### config.mk
export PLATFORM = ihp-sg13g2
export DESIGN_NAME = ifu_ibuf_flat
export DESIGN_NICKNAME = d
export VERILOG_FILES = /design/src/rtl/ifu_ibuf_pkg.sv /design/src/rtl/ifu_ibuf_if.sv /design/src/rtl/ifu_ibuf_fifo_ram.sv /design/src/rtl/ifu_ibuf.sv /design/src/flat_wrapper.sv
export SDC_FILE = /design/constraint.sdc
export NUM_CORES = 1
export LEC_CHECK = 0
export ABC_AREA = 1
export BUFFER_PORTS_ARGS = -buffer_cell sg13g2_buf_2
export CAP_MARGIN = 0
export CELL_PAD_IN_SITES_DETAIL_PLACEMENT = 0
export CELL_PAD_IN_SITES_GLOBAL_PLACEMENT = 1
export CORE_AREA = 22 22 223 266
export CTS_CLUSTER_SIZE = 4
export DETAILED_ROUTE_END_ITERATION = 12
export DIE_AREA = 0 0 245 288
export PLACE_DENSITY = 0.89
export SLEW_MARGIN = 20
export SYNTH_ARGS = -nofsm -noshare
export SYNTH_HDL_FRONTEND = slang
export SYNTH_SLANG_ARGS = --single-unit
### constraint.sdc
create_clock -name clk -period 1.95 [get_ports clk]
set_clock_uncertainty 0.05 [all_clocks]
set_input_delay 0.0975 -clock clk [delete_from_list [all_inputs] [get_ports clk]]
set_output_delay 0.0975 -clock clk [all_outputs]
set_load 0.1 [all_outputs]
### src/rtl/ifu_ibuf_pkg.sv
// Shared widths for the IFU instruction buffer.
// An entry is {err, pc, instr}, packed MSB to LSB.
package ifu_ibuf_pkg;

    localparam int unsigned IBUF_AW = 32;
    localparam int unsigned IBUF_DW = 32;
    localparam int unsigned IBUF_EW = 1 + IBUF_AW + IBUF_DW;

    function automatic int unsigned ibuf_ew(input int unsigned aw, input int unsigned dw);
        return 1 + aw + dw;
    endfunction

endpackage

### src/rtl/ifu_ibuf_if.sv
// Carries the fetch-response channel and the decode-side channel of the instruction buffer.
// The slave modport is the buffer's own view; master is the surrounding IFU and decode.
interface ifu_ibuf_if
    import ifu_ibuf_pkg::*;
#(
    parameter int unsigned AW = IBUF_AW,
    parameter int unsigned DW = IBUF_DW
);
    logic          i_rsp_valid;
    logic          o_rsp_ready;
    logic          i_rsp_err;
    logic [DW-1:0] i_rsp_instr;
    logic [AW-1:0] i_rsp_pc;

    logic          o_ir_valid;
    logic          i_ir_ready;
    logic [DW-1:0] o_ir_instr;
    logic [AW-1:0] o_ir_pc;
    logic          o_ir_err;

    modport slave (
        input  i_rsp_valid, i_rsp_err, i_rsp_instr, i_rsp_pc, i_ir_ready,
        output o_rsp_ready, o_ir_valid, o_ir_instr, o_ir_pc, o_ir_err
    );

    modport master (
        output i_rsp_valid, i_rsp_err, i_rsp_instr, i_rsp_pc, i_ir_ready,
        input  o_rsp_ready, o_ir_valid, o_ir_instr, o_ir_pc, o_ir_err
    );
endinterface

### src/rtl/ifu_ibuf_fifo_ram.sv
// Register-array storage for the instruction buffer: one write port and one
// asynchronous read port. The contents are not reset; occupancy is tracked outside.
module ibuf_fifo_ram #(
    parameter int unsigned DEPTH = 4,
    parameter int unsigned W     = 65
) (
    input  logic                     clk,
    input  logic                     we_i,
    input  logic [$clog2(DEPTH)-1:0] waddr_i,
    input  logic [W-1:0]             wdata_i,
    input  logic [$clog2(DEPTH)-1:0] raddr_i,
    output logic [W-1:0]             rdata_o
);
    logic [W-1:0] mem_q [DEPTH];

    always_ff @(posedge clk) begin
        if (we_i) begin
            mem_q[waddr_i] <= wdata_i;
        end
    end

    assign rdata_o = mem_q[raddr_i];
endmodule

### src/rtl/ifu_ibuf.sv
// Instruction buffer between the IFU fetch response and decode. A flush empties
// the buffer and opens a window that swallows wrong-path responses still in flight.
module ifu_ibuf
    import ifu_ibuf_pkg::*;
#(
    parameter int unsigned AW       = IBUF_AW,
    parameter int unsigned DW       = IBUF_DW,
    parameter int unsigned DEPTH    = 4,
    parameter int unsigned KILL_LAT = 1
) (
    input  logic                       clk,
    input  logic                       rst,
    input  logic                       i_flush,
    ifu_ibuf_if.slave                  bus,
    output logic [$clog2(DEPTH+1)-1:0] o_count
);
    localparam int unsigned EW = ibuf_ew(AW, DW);
    localparam int unsigned PW = $clog2(DEPTH);
    localparam int unsigned CW = $clog2(DEPTH + 1);
    localparam int unsigned KW = 3;

    logic [PW-1:0] wr_ptr_q, wr_ptr_d;
    logic [PW-1:0] rd_ptr_q, rd_ptr_d;
    logic [CW-1:0] count_q, count_d;
    logic [KW-1:0] kill_q, kill_d;

    logic          push;
    logic          pop;
    logic          not_empty;
    logic [EW-1:0] wdata;
    logic [EW-1:0] rdata;

    assign not_empty       = (count_q != '0);
    assign bus.o_rsp_ready = (count_q != CW'(DEPTH)) | (kill_q != '0);
    assign bus.o_ir_valid  = not_empty;

    assign push = bus.i_rsp_valid & bus.o_rsp_ready & ~i_flush & (kill_q == '0);
    assign pop  = not_empty & bus.i_ir_ready & ~i_flush;

    assign wdata = {bus.i_rsp_err, bus.i_rsp_pc, bus.i_rsp_instr};

    ibuf_fifo_ram #(
        .DEPTH (DEPTH),
        .W     (EW)
    ) u_ram (
        .clk     (clk),
        .we_i    (push & ~rst),
        .waddr_i (wr_ptr_q),
        .wdata_i (wdata),
        .raddr_i (rd_ptr_q),
        .rdata_o (rdata)
    );

    // Head fields are forced to zero while empty so stale storage never leaks out.
    assign bus.o_ir_instr = not_empty ? rdata[DW-1:0]     : '0;
    assign bus.o_ir_pc    = not_empty ? rdata[DW+AW-1:DW] : '0;
    assign bus.o_ir_err   = not_empty ? rdata[EW-1]       : 1'b0;
    assign o_count        = count_q;

    always_comb begin
        wr_ptr_d = wr_ptr_q;
        rd_ptr_d = rd_ptr_q;
        count_d  = count_q;
        kill_d   = kill_q;

        if (kill_q != '0) begin
            kill_d = kill_q - KW'(1);
        end

        if (i_flush) begin
            rd_ptr_d = wr_ptr_q;
            count_d  = '0;
            kill_d   = KW'(KILL_LAT);
        end else begin
            if (push) begin
                wr_ptr_d = wr_ptr_q + PW'(1);
            end
            if (pop) begin
                rd_ptr_d = rd_ptr_q + PW'(1);
            end
            case ({push, pop})
                2'b10:   count_d = count_q + CW'(1);
                2'b01:   count_d = count_q - CW'(1);
                default: count_d = count_q;
            endcase
        end
    end

    always_ff @(posedge clk) begin
        if (rst) begin
            wr_ptr_q <= '0;
            rd_ptr_q <= '0;
            count_q  <= '0;
            kill_q   <= '0;
        end else begin
            wr_ptr_q <= wr_ptr_d;
            rd_ptr_q <= rd_ptr_d;
            count_q  <= count_d;
            kill_q   <= kill_d;
        end
    end
endmodule
### src/flat_wrapper.sv
// flat-port wrapper written by rule: the top's interface ports become plain ports
module ifu_ibuf_flat import ifu_ibuf_pkg::*;
#(
    parameter int unsigned AW       = IBUF_AW,
    parameter int unsigned DW       = IBUF_DW,
    parameter int unsigned DEPTH    = 4,
    parameter int unsigned KILL_LAT = 1
)
  (clk, rst, i_flush, o_count, bus_i_rsp_valid, bus_i_rsp_err, bus_i_rsp_instr, bus_i_rsp_pc, bus_i_ir_ready, bus_o_rsp_ready, bus_o_ir_valid, bus_o_ir_instr, bus_o_ir_pc, bus_o_ir_err);
  ifu_ibuf_if #(.AW(AW), .DW(DW)) bus_i ();
  input  logic clk;
  input  logic rst;
  input  logic i_flush;
  output logic [$clog2(DEPTH+1)-1:0] o_count;
  input wire logic [$bits(bus_i.i_rsp_valid)-1:0] bus_i_rsp_valid;
  input wire logic [$bits(bus_i.i_rsp_err)-1:0] bus_i_rsp_err;
  input wire logic [$bits(bus_i.i_rsp_instr)-1:0] bus_i_rsp_instr;
  input wire logic [$bits(bus_i.i_rsp_pc)-1:0] bus_i_rsp_pc;
  input wire logic [$bits(bus_i.i_ir_ready)-1:0] bus_i_ir_ready;
  output wire logic [$bits(bus_i.o_rsp_ready)-1:0] bus_o_rsp_ready;
  output wire logic [$bits(bus_i.o_ir_valid)-1:0] bus_o_ir_valid;
  output wire logic [$bits(bus_i.o_ir_instr)-1:0] bus_o_ir_instr;
  output wire logic [$bits(bus_i.o_ir_pc)-1:0] bus_o_ir_pc;
  output wire logic [$bits(bus_i.o_ir_err)-1:0] bus_o_ir_err;
  assign bus_i.i_rsp_valid = bus_i_rsp_valid;
  assign bus_i.i_rsp_err = bus_i_rsp_err;
  assign bus_i.i_rsp_instr = bus_i_rsp_instr;
  assign bus_i.i_rsp_pc = bus_i_rsp_pc;
  assign bus_i.i_ir_ready = bus_i_ir_ready;
  assign bus_o_rsp_ready = bus_i.o_rsp_ready;
  assign bus_o_ir_valid = bus_i.o_ir_valid;
  assign bus_o_ir_instr = bus_i.o_ir_instr;
  assign bus_o_ir_pc = bus_i.o_ir_pc;
  assign bus_o_ir_err = bus_i.o_ir_err;
  ifu_ibuf #(.AW(AW), .DW(DW), .DEPTH(DEPTH), .KILL_LAT(KILL_LAT)) u_core (.clk(clk), .rst(rst), .i_flush(i_flush), .bus(bus_i), .o_count(o_count));
endmodule
# --- Word-level counts from Yosys, hierarchy flattened ---
# Memory sizes are Yosys's and may differ from the RTL's. A register that Yosys moved wholly into a read port is not among the register bits.
# Cells that the tools add are included.
totals:
  reg_bits: 10
  output_inout_bits: 70
  ram_bits: 260
  word_cells: 43
  mem_count: 1
  input_bits: 70
memory_table:
  columns: ["name", "words", "word_bits", "read_ports", "rd_clocked_by_memory_dff", "write_ports", "line_no", "rtl"]
  rows:
  - ["u_core.u_ram.mem_q", 4, 65, 1, 1, 1, "ifu_ibuf_fifo_ram.sv:14", "logic [W-1:0] mem_q [DEPTH];"]
classes:
  addsub: 5
  n_reduce_logical: 8
  bitwise: 9
  n_mux: 12
  eq_ne: 3
ops:
  columns: ["operator", "n"]
  rows:
  - ["$mux 32", 2]
  - ["$mux 2", 4]
  - ["$and 1x1->1", 6]
  - ["$pmux 3 s2", 1]
  - ["$reduce_bool 2->1", 3]
  - ["$reduce_bool 3->1", 2]
  - ["$sub 3x1->3 const B", 2]
  - ["$mux 1", 5]
  - ["$add 2x1->2 const B", 2]
  - ["$add 3x1->3 const B", 1]
  - ["$logic_not 3->1", 1]
  - ["$ne 3x3->1 const B", 1]
  - ["$eq 2x1->1 const B", 1]
  - ["$eq 2x2->1 const B", 1]
  - ["$not 1->1", 2]
  - ["$reduce_and 2->1", 1]
  - ["$reduce_or 2->1", 1]
  - ["$or 1x1->1", 1]

# --- Depth between registers and ports, before layout ---
# Gate-level depths: netlist of the first run.
logic_depth:
  word_depth: 8
  mapped_depth: 11
  mapped_depth_nobuf: 9

# --- Hierarchy ---
# Synthesis of the first run repeated with hierarchy kept, for this count alone.
hier_totals:
  hier_cells: 1902
  area_unflattened_um2: 28417.1
by_module_without_submodules:
  columns: ["mod", "instances", "cells_per_inst", "area_per_inst_um2"]
  rows:
  - ["ibuf_fifo_ram", 1, 1760, 26758.8]
  - ["ifu_ibuf", 1, 142, 1658.4]

# --- Least setup slack after synthesis of the first run ---
# OpenSTA, ideal clock, no wires.
synth_path:
  path_kind: "register to output"
  from: "register u_core.count_q[0], in the netlist u_core.o_count[0]"
  to: "output bus_o_ir_instr[0]"
  stages_incl_launch_ff: 7
  n_path_buf: 2
  t_arrival_ns: 1.859
  setup_slack_ns: -0.056
  required_ns: 1.803
  cell_sequence: "dfrbpq_1 -> nor2_2 -> nand2_2 -> inv_1 -> buf_1 -> buf_1 -> a21oi_1"
synth_via:
  elab_chain_len: 2
synth_rtl:
  columns: ["item", "line_no", "rtl"]
  rows:
  - ["start, declared", "ifu_ibuf.sv:24", "logic [CW-1:0] count_q, count_d;"]
  - ["start signal, assigned", "ifu_ibuf.sv:98", "count_q <= count_d;"]
  - ["$reduce_bool 3->1", "ifu_ibuf.sv:33", "assign not_empty = (count_q != '0);"]
  - ["named net bus_o_ir_valid", "flat_wrapper.sv:21", "output wire logic [$bits(bus_i.o_ir_valid)-1:0] bus_o_ir_valid;"]
  - ["$mux 32", "ifu_ibuf.sv:55", "assign bus.o_ir_instr = not_empty ? rdata[DW-1:0] : '0;"]
  - ["end, declared", "flat_wrapper.sv:22", "output wire logic [$bits(bus_i.o_ir_instr)-1:0] bus_o_ir_instr;"]
# The timed path passes the listed nets, and every way through them passes these cells.

==> results.toml, run 1 <==
[finish]
num_antenna_cells = 0
fin_nets = 2201
fin_cells = 2141
syn_to_final_growth_pct = 45.9
drive_gt1_share_pct = 13.0

[power]
power_leakage_nw = 1210
comb_power_share_pct = 8.2
seq_power_share_pct = 44.1
switching_share_pct = 17.7
power_frac_clock_pct = 47.6
power_density_mw_per_mm2 = 575
power.internal_mw = 16.5
p_switching_mw = 3.55
power.total_mw = 20.1
vdd_drop_max_mv = 10.0

[clock_network]
insertion_delay_ps = 390
clk_pin_slew_ps = 20
cts_tree = "built"
root_buffer = "buf_8"
clkSinkCount = 272
cts_post_setup_buffers_inserted = 0
clock_path_buffers = 3
numCtsBuffers = 85
htree_levels = 4

[drt]
drc = 0
dr_wl_metal3_um = 19900
wl_metal2_um = 28300
routed_wl_um = 50200
top_layer_used = "Metal5"
post_drt_wl_per_cell_um = 23.4
vias = 11716
first_pass_iters = 5
metal4_length_um = 1960
via_per_inst = 5.47
dr.first_iter.drc_count = 651
ant_nets = 0

[timing]
tightest_slew_ps = 278
hold_slack_ps = 213
min_period_ps = 1820
rsz0062_at_grt = "no"
hold_viol_final = 0
slew_viol_final = 0
timing.slew.headroom_pct = 88.9
max_freq_mhz = 550
finalSetupViolations = 0
fin_crit_sh_pct = 93.2
setup-tns-final_ps = 0
drv_fanout = 1

[floorplanning]
die_height_um = 288
ios = 140
core-area_mm2 = 0.0485
die_w_um = 245
initial_core_util_pct = 49.3
dieArea_mm2 = 0.0706
tapCellCount = 0
rows = 64

[worst_hold_path]
min_to = "u_core.wr_ptr_q[0]$_SDFFE_PP0P_"
min_from = "rst"
hp-class = "input pin to flip-flop"
holdPathStages = 3

[worst_setup_path]
critPathMaxFanout = 8
crit_required_ps = 1800
r2r-start = "u_core.kill_q[0]$_SDFFE_PP0P_"
crit_path_start_kind = "flip-flop"
critical_path.endpoint_type = "output port"
critical_path_class = "flip-flop to output port"
rrSetupSlack_ps = 320
timing.rr.end = "u_core.u_ram.mem_q[3][22]$_DFFE_PP_"
reg2reg_depth = 10
cp_data_arrival_time_ps = 1670

[global_route]
grt_antenna_before_repair = 0
grt.total_usage_pct = 9.26
globalRoute.totalOverflow = 0
grt_pass1_wl_um = 78700
grt_start_max_net_pins = 17
first_global_vias = 11848

[synth]
synth-seq-cells = 272
synth_top_area_cell = "dfrbpq_1"
syn_area_mm2 = 0.0239
avgSynthCellArea_um2 = 16.0
netlist_top_cells_area = "dfrbpq_1 (56%), o21ai_1 (12%), nand2_1 (8.3%)"
synth_top_cell_area_share_pct = 55.7
synth_warnings = 1
synth_seq_area_share_pct = 55.7
synth_cells = 1496
ys_types = 22

[placed_design]
hpwl_um = 35600
port_buffers = 139
gp_congestion = 0.514
place_inst = 1974

[run_status]
violations = "max-fanout violations"
status = "finished, violations left"

[run]
cap_viol_max_count = 0
==> worst max-delay path, cell delays in order, from the launching register on <==
cell	delay (ps)
dfrbpq_1	240
inv_2	130
buf_8	120
buf_2	120
buf_1	150
a21oi_1	110
o21ai_1	90
a21oi_1	180
buf_16	140
==> cells in the final DEF (no fill, tap or decap), drive strengths merged <==
| cell | n |
|---|---|
| buf | 416 |
| inv | 143 |
| tiehi | 272 |
| a22oi | 2 |
| nand2b | 131 |
| nand3 | 73 |
| o21ai | 326 |
| nand2 | 277 |
| nor3 | 4 |
| nor2 | 13 |
| dlygate4sd3 | 70 |
| or2 | 1 |
| dfrbpq | 272 |
| nor2b | 6 |
| xor2 | 1 |
| a21oi | 134 |
==> power groups by stage <==
stage	clock [mW]	sequential (mW)	combinational (mW)
2_1_floorplan	0	8.82	1.07
3_3_place_gp	0	8.88	1.48
3_5_place_dp	0	8.91	1.52
4_1_cts	9.62	8.87	1.64
5_1_grt	9.85	8.92	1.83
6_report	9.57	8.87	1.66
==> kinds of logic (layout without fill, tap and decap cells) <==
logic type,count (synthesis),in the layout,synth area share (%)
and+or+nand+nor,505,505,17.1
AOI/OAI and AO/OA,462,462,17.5
DFF,272,272,55.7
buffers and inverters,255,629,9.66
other,1,272,0.0303
xor gates and xnor gates,1,1,0.0606
==> worst max-delay path by stage <==
| stage | startpoint | endpoint | slack (ps) | cells past startpoint |
|---|---|---|---|---|
| floorplan | u_core.o_count[0]$_SDFFE_PP0P_ | bus_o_ir_instr[0] | -60 | 6 |
| global placement | u_core.o_count[0]$_SDFFE_PP0P_ | u_core.u_ram.mem_q[0][34]$_DFFE_PP_ | 380 | 10 |
| detailed placement | u_core.kill_q[0]$_SDFFE_PP0P_ | u_core.u_ram.mem_q[0][38]$_DFFE_PP_ | 350 | 8 |
| CTS | u_core.o_count[0]$_SDFFE_PP0P_ | bus_o_ir_instr[25] | 2 | 7 |
| global route | flip-flop | bus_o_ir_pc[18] | 3 | 8 |
| finish | flip-flop | bus_o_ir_instr[21] | 130 | 8 |
==> repair_timing <==
| action | in CTS | in global routing |
|---|---|---|
| hold buffers | 70 | 0 |
| endpoints found under the hold margin | 272 | 0 |
| setup endpoints to repair | 0 | 54 |
| gates resized for setup | 0 | 13 |
==> sequential cells by signal, summed over array words and instances, names as in the netlist, named ones only <==
signal,count
u_core.o_count,3
u_core.kill_q,3
u_core.u_ram.mem_q,260
u_core.wr_ptr_q,2
u_core.rd_ptr_q,2
==> cell usage after synthesis <==
master	n
o21ai_1	326
nand2_1	274
dfrbpq_1	272
inv_1	142
a21oi_1	134
nand2b_1	131
nand3_1	73
buf_1	49
buf_8	34
buf_2	14
buf_4	14
nor2_1	8
nor2b_1	6
nor2_2	5
nor3_1	4
nand2_2	3
a22oi_1	2
buf_16	1
inv_2	1
or2_1	1
tiehi	1
xor2_1	1
==> per-stage QoR <==
step | setup WS (ps) | area, um2 | utilization (%)
global route | 3.09 | 34900 | 72.0
detailed placement | 347 | 29400 | 60.5
CTS | 1.98 | 34900 | 71.9
finish | 132 | 34900 | 72.0
global placement | 379 | 29400 | 60.5
floorplan | -56.4 | 25900 | -
==> final cells by class <==
class	instances	area, um2
Fill cell	2084	13600
Clock buffer	97	4380
Inverter	143	786
Multi-Input combinational cell	968	8330
Timing Repair Buffer	389	6140
Sequential cell	272	13300
Tie cell	272	1970
==> per-layer routing <==
metal	track usage, %	vias up
Metal5	0	-
Metal4	0.274	4
Metal3	13.4	286
Metal2	24.7	5302
Metal1	-	6124
Note: power is estimated with default switching activity, not from simulation.
==> run 2: changes to the inputs <==
Settings changed: ABC_AREA 1 to not set, CORE_AREA 22 22 223 266 to 22 22 218 259, DIE_AREA 0 0 245 288 to 0 0 240 281, PLACE_DENSITY 0.89 to 0.83.
==> results.toml, run 2 <==
[synth]
synth_top_cell_area_share_pct = 58.9
synth-compound-area-share_pct = 0.762
synth_simple_gate_area_share_pct = 4.44
synth_comb_area_leader = "multiplexers"
synth_cells = 792
synthMuxAreaShare_pct = 31.8
synth_top_flop_cell = "dfrbpq_1"
ys_types = 32
avgSynthCellArea_um2 = 28.5
syn_area_mm2 = 0.0226
synth_xor_xnor_area_share_pct = 0.128
netlist_top_cells_area = "dfrbpq_1 (59%), mux2_1 (21%), mux4_1 (11%)"
ys_top_cells_by_count = "dfrbpq_1 (272), mux2_1 (260), and2_1 (66)"
synth_seq_area_share_pct = 58.9
synth_top_area_cell = "dfrbpq_1"
synth-seq-cells = 272
yosysMostFrequentCell = "dfrbpq_1"
synth_warnings = 1

[clock_network]
cts_post_setup_buffers_inserted = 0
clk_pin_slew_ps = 20
numCtsBuffers = 85
clkSinkCount = 272
htree_levels = 4
root_buffer = "buf_8"
clock_path_buffers = 3
cts_tree = "built"
insertion_delay_ps = 390

[run]
cap_viol_max_count = 0

[worst_setup_path]
critical_path_class = "flip-flop to output port"
rrSetupSlack_ps = 370
crit_path_start_kind = "flip-flop"
reg2reg_depth = 6
timing.rr.end = "u_core.u_ram.mem_q[0][52]$_DFFE_PP_"
setup.worst_path.end = "bus_o_ir_pc[31]"
r2r-start = "u_core.o_count[2]$_SDFFE_PP0P_"
critPathMaxFanout = 8
critical_path.endpoint_type = "output port"
cp_data_arrival_time_ps = 1670
crit_required_ps = 1800

[timing]
rsz0062_at_grt = "no"
fin_crit_sh_pct = 93.3
slew_viol_final = 0
drv_fanout = 1
tightest_slew_ps = 439
min_period_ps = 1820
worst_slack_ps = 130
max_freq_mhz = 550
finalSetupViolations = 0
hold_viol_final = 0
setup-tns-final_ps = 0
timing.slew.headroom_pct = 82.5

[drt]
wl_metal2_um = 21800
drc = 0
via_per_inst = 5.44
metal4_length_um = 265
post_drt_wl_per_cell_um = 29.1
dr_wl_metal3_um = 18500
routed_wl_um = 40600
ant_nets = 0
first_pass_iters = 4
dr.first_iter.drc_count = 259
vias = 7601

[finish]
final_core_util_pct = 69.3
top_register = "u_core.u_ram.mem_q"
fin_cells = 1398
drive_gt1_share_pct = 19.0
fin_nets = 1458
syn_to_final_growth_pct = 40.7
layout_common_cells = "dfrbpq_1 (272), tiehi (272), mux2_1 (260), buf_2 (143), buf_16 (112)"
num_antenna_cells = 0
largest_register_ffs = 260

[run_status]
status = "finished, violations left"
violations = "max-fanout violations"

[global_route]
first_global_vias = 8718
grt_start_max_net_pins = 17
grt_antenna_before_repair = 0
grt.total_usage_pct = 8.04
grt_pass1_wl_um = 63100
globalRoute.totalOverflow = 0

[floorplanning]
ios = 140
die_height_um = 281
die_w_um = 240
rows = 62
tapCellCount = 0
dieArea_mm2 = 0.0674
core-area_mm2 = 0.0459
initial_core_util_pct = 49.3

[power]
power_density_mw_per_mm2 = 614
power_leakage_nw = 1210
vdd_drop_max_mv = 11.5

[worst_hold_path]
hp-class = "input pin to flip-flop"
min_from = "bus_i_rsp_valid"

[placed_design]
port_buffers = 139
place_ws_ps = 330
gp_congestion = 0.533
place_inst = 1232
hpwl_um = 28700
## run 2: cell types whose count changed after synthesis, moves of 30 or more
cell	change
inv_1	-135
and2_1	+66
a21oi_1	-127
o21ai_1	-317
mux2_1	+260
nand2b_1	-130
buf_1	-30
mux4_1	+65
nand3_1	-70
nand2_1	-265
## run 2: power breakdown
part / internal [mW] / switching, mW
combinational: 0.796 / 0.467
sequential: 8.48 / 0.244
clock: 7.15 / 2.38
## run 2: cell families after synthesis
group,Yosys count
and+or+nand+nor,105
buffers and inverters,69
muxes,325
AOI/OAI and AO/OA,18
DFF,272
xor gates and xnor gates,2
other,1
## run 2: worst max-delay path, stage by stage (launching register included)
cell,delay [ps]
dfrbpq_1,200
buf_8,110
buf_1,360
mux4_1,330
and2_1,90
buf_2,190
## run 2: cell type report
cell class / count / area (um2)
Timing Repair Buffer: 299 / 3680
Clock buffer: 97 / 4380
Tie cell: 272 / 1970
Inverter: 8 / 45.4
Sequential cell: 272 / 13300
Fill cell: 1825 / 14100
Multi-Input combinational cell: 450 / 8400
## run 2: worst min-delay path by stage
stage          cells after the start  slack, ps                            endpoint
2_1_floorplan                      1        180  u_core.u_ram.mem_q[0][0]$_DFFE_PP_
3_3_place_gp                       2        220       u_core.kill_q[0]$_SDFFE_PP0P_
3_5_place_dp                       2        220     u_core.wr_ptr_q[0]$_SDFFE_PP0P_
4_1_cts                            5         20      u_core.o_count[0]$_SDFFE_PP0P_
5_1_grt                            5         50      u_core.o_count[0]$_SDFFE_PP0P_
6_report                           5         40      u_core.o_count[0]$_SDFFE_PP0P_
## run 2: metal layers
layer | vias up | track usage, % | part of all wire [%]
Metal5 | - | 0 | 0
Metal4 | 0 | 0 | 0.65
Metal3 | 49 | 13.3 | 46
Metal2 | 3422 | 19.5 | 54
Metal1 | 4130 | - | -
## run 2: timing repair
item | CTS | global route
setup endpoints to repair | 0 | 33
gates resized for setup | 0 | 1
hold endpoints to repair | 272 | 0
hold buffers | 69 | 0
## run 2: per-stage QoR
stage	hold WS [ps]	power, mW	cell area, um2
after floorplan	177	9.60	24600
after global placement	215	9.90	26300
after detailed placement	216	9.94	26300
after CTS	16.9	19.6	31800
after global routing	49.7	20.0	31800
final	43.5	19.5	31800
==> run 3: changes to the inputs <==
Settings changed: REMOVE_ABC_BUFFERS set to 1.
==> results.toml, run 3 (synthesis gave the netlist of run 2 again) <==
[worst_setup_path]
crit_buf_inv = 4
cp_top_family = "buffers and inverters"
crit_path_start_kind = "flip-flop"
crit_chain = "buf_1, or3_2, buf_2, buf_1, and2_1, buf_2"
critical_path.endpoint_type = "output port"
critPathMaxFanout = 8
crit_path_max_incr_delay_ps = 220
crit_required_ps = 1800
critical_path_class = "flip-flop to output port"
crit_path_top_delay_cell = "buf_2"
cp_data_arrival_time_ps = 1660

[global_route]
busiest_layer = "Metal2"
globalRoute.totalOverflow = 0
grt_start_max_net_pins = 17
grt.total_usage_pct = 7.95
use_metal4_pct = 0
grtUsagemetal2_pct = 19.8
grt_antenna_before_repair = 0
first_global_vias = 8666
grt_util_metal3_pct = 12.7
grt_pass1_wl_um = 62600

[finish]
num_antenna_cells = 0
fin_area_mm2 = 0.0325
fin_nets = 1454
final_common_cell = "tiehi"
fillers = 1780
fin_cells = 1394
layout_common_cells = "tiehi (272), dfrbpq_1 (271), mux2_1 (260), buf_2 (131), buf_16 (127)"
top_register = "u_core.u_ram.mem_q"
final_core_util_pct = 70.7
syn_to_final_growth_pct = 43.6
largest_register_ffs = 260
drive_gt1_share_pct = 19.9

[floorplanning]
dieArea_mm2 = 0.0674
die_height_um = 281
ios = 140
core-area_mm2 = 0.0459
initial_core_util_pct = 49.3
tapCellCount = 0
rows = 62
die_w_um = 240

[placed_design]
gp_congestion = 0.521
place_inst = 1226
hpwl_um = 28900
dpl_cell_area_mm2 = 0.0269
port_buffers = 139

[clock_network]
clkSinkCount = 272
root_buffer = "buf_8"
insertion_delay_ps = 390
cts_tree = "built"
clk_pin_slew_ps = 20
numCtsBuffers = 85
htree_levels = 4
clock_path_buffers = 3

[drt]
dr.first_iter.drc_count = 288
dr_wl_metal3_um = 17600
metal4_length_um = 305
via_per_inst = 5.43
ant_nets = 0
routed_wl_um = 40000
post_drt_wl_per_cell_um = 28.7
wl_metal2_um = 22100
vias = 7569
drc = 0
first_pass_iters = 4

[timing]
timing.slew.headroom_pct = 88.4
fin_crit_sh_pct = 92.8
hold_slack_ps = 35.4
slew_viol_final = 0
tightest_slew_ps = 290
hold_viol_final = 0
min_period_ps = 1810
max_freq_mhz = 553
drv_fanout = 1
finalSetupViolations = 0

[run_status]
violations = "max-fanout violations"
status = "finished, violations left"

[power]
power_density_mw_per_mm2 = 602
seq_power_share_pct = 44.6
power_leakage_nw = 1190
power.internal_mw = 16.5
comb_power_share_pct = 6.6
power_frac_clock_pct = 48.8
switching_share_pct = 15.8
p_switching_mw = 3.08
vdd_drop_max_mv = 9.99

[worst_hold_path]
hp-class = "input pin to flip-flop"

[run]
cap_viol_max_count = 0
==> run 3: changes by cell type in the layout (fill, tap and decap cells not counted), sizes merged <==
cell	before	now
buf	327	323
==> run 3: power groups by stage <==
stage                     registers, mW  logic, mW  clock network, mW
final                              8.72       1.28               9.53
after global routing               8.78       1.38               9.85
after CTS                          8.73       1.28               9.57
after detailed placement           8.77       1.18                  0
after global placement             8.75       1.16                  0
after floorplan                    8.71      0.965                  0
==> run 3: worst min-delay path: stages <==
cell and delay, ps:
buf_2 60, nand2b_1 80, o21ai_1 90, nand3b_1 60, o21ai_1 50
==> run 3: worst paths after layout <==
| check | start | end | slack (ps) | cells after the start |
|---|---|---|---|---|
| max reg2reg | u_core.o_count[2]$_SDFFE_PP0P_ | u_core.u_ram.mem_q[3][28]$_DFFE_PP_ | 390 | 6 |
| max | u_core.o_count[0]$_SDFFE_PP0P_ | bus_o_ir_pc[2] | 140 | 6 |
| min reg2reg | u_core.u_ram.mem_q[1][46]$_DFFE_PP_ | u_core.u_ram.mem_q[1][46]$_DFFE_PP_ | 260 | 1 |
| min | bus_i_rsp_valid | u_core.o_count[0]$_SDFFE_PP0P_ | 40 | 5 |
==> run 3: through the flow <==
stage | setup TNS (ps) | power [mW] | setup WS [ps]
2_1_floorplan | -454480 | 9.68 | -1540
3_3_place_gp | 0 | 9.92 | 410
3_5_place_dp | 0 | 9.95 | 393
4_1_cts | 0 | 19.6 | 61.5
5_1_grt | -4.47 | 20.0 | -4.47
6_report | 0 | 19.5 | 141
==> run 3: layer usage <==
layer   part of all wire, %  up-vias
Metal1                    -     4132
Metal2                   55     3382
Metal3                   44       53
Metal4                 0.76        2
Metal5               0.0050        -
==> run 3: final cells by class <==
cell class                      count  area [um2]  area share [%]
Clock buffer                       97        4380            13.5
Multi-Input combinational cell    450        8400            25.9
Sequential cell                   272       13300            41.1
Tie cell                          272        1970            6.08
Inverter                            8        45.4           0.140
Timing Repair Buffer              295        4330            13.3
==> run 3: what timing repair did <==
action / CTS / global route
gates resized for setup: 1 / 3
setup buffers: 0 / 2
endpoints found under the hold margin: 272 / 0
setup endpoints to repair: 1 / 14
hold buffers: 69 / 0
pin swaps: 0 / 1
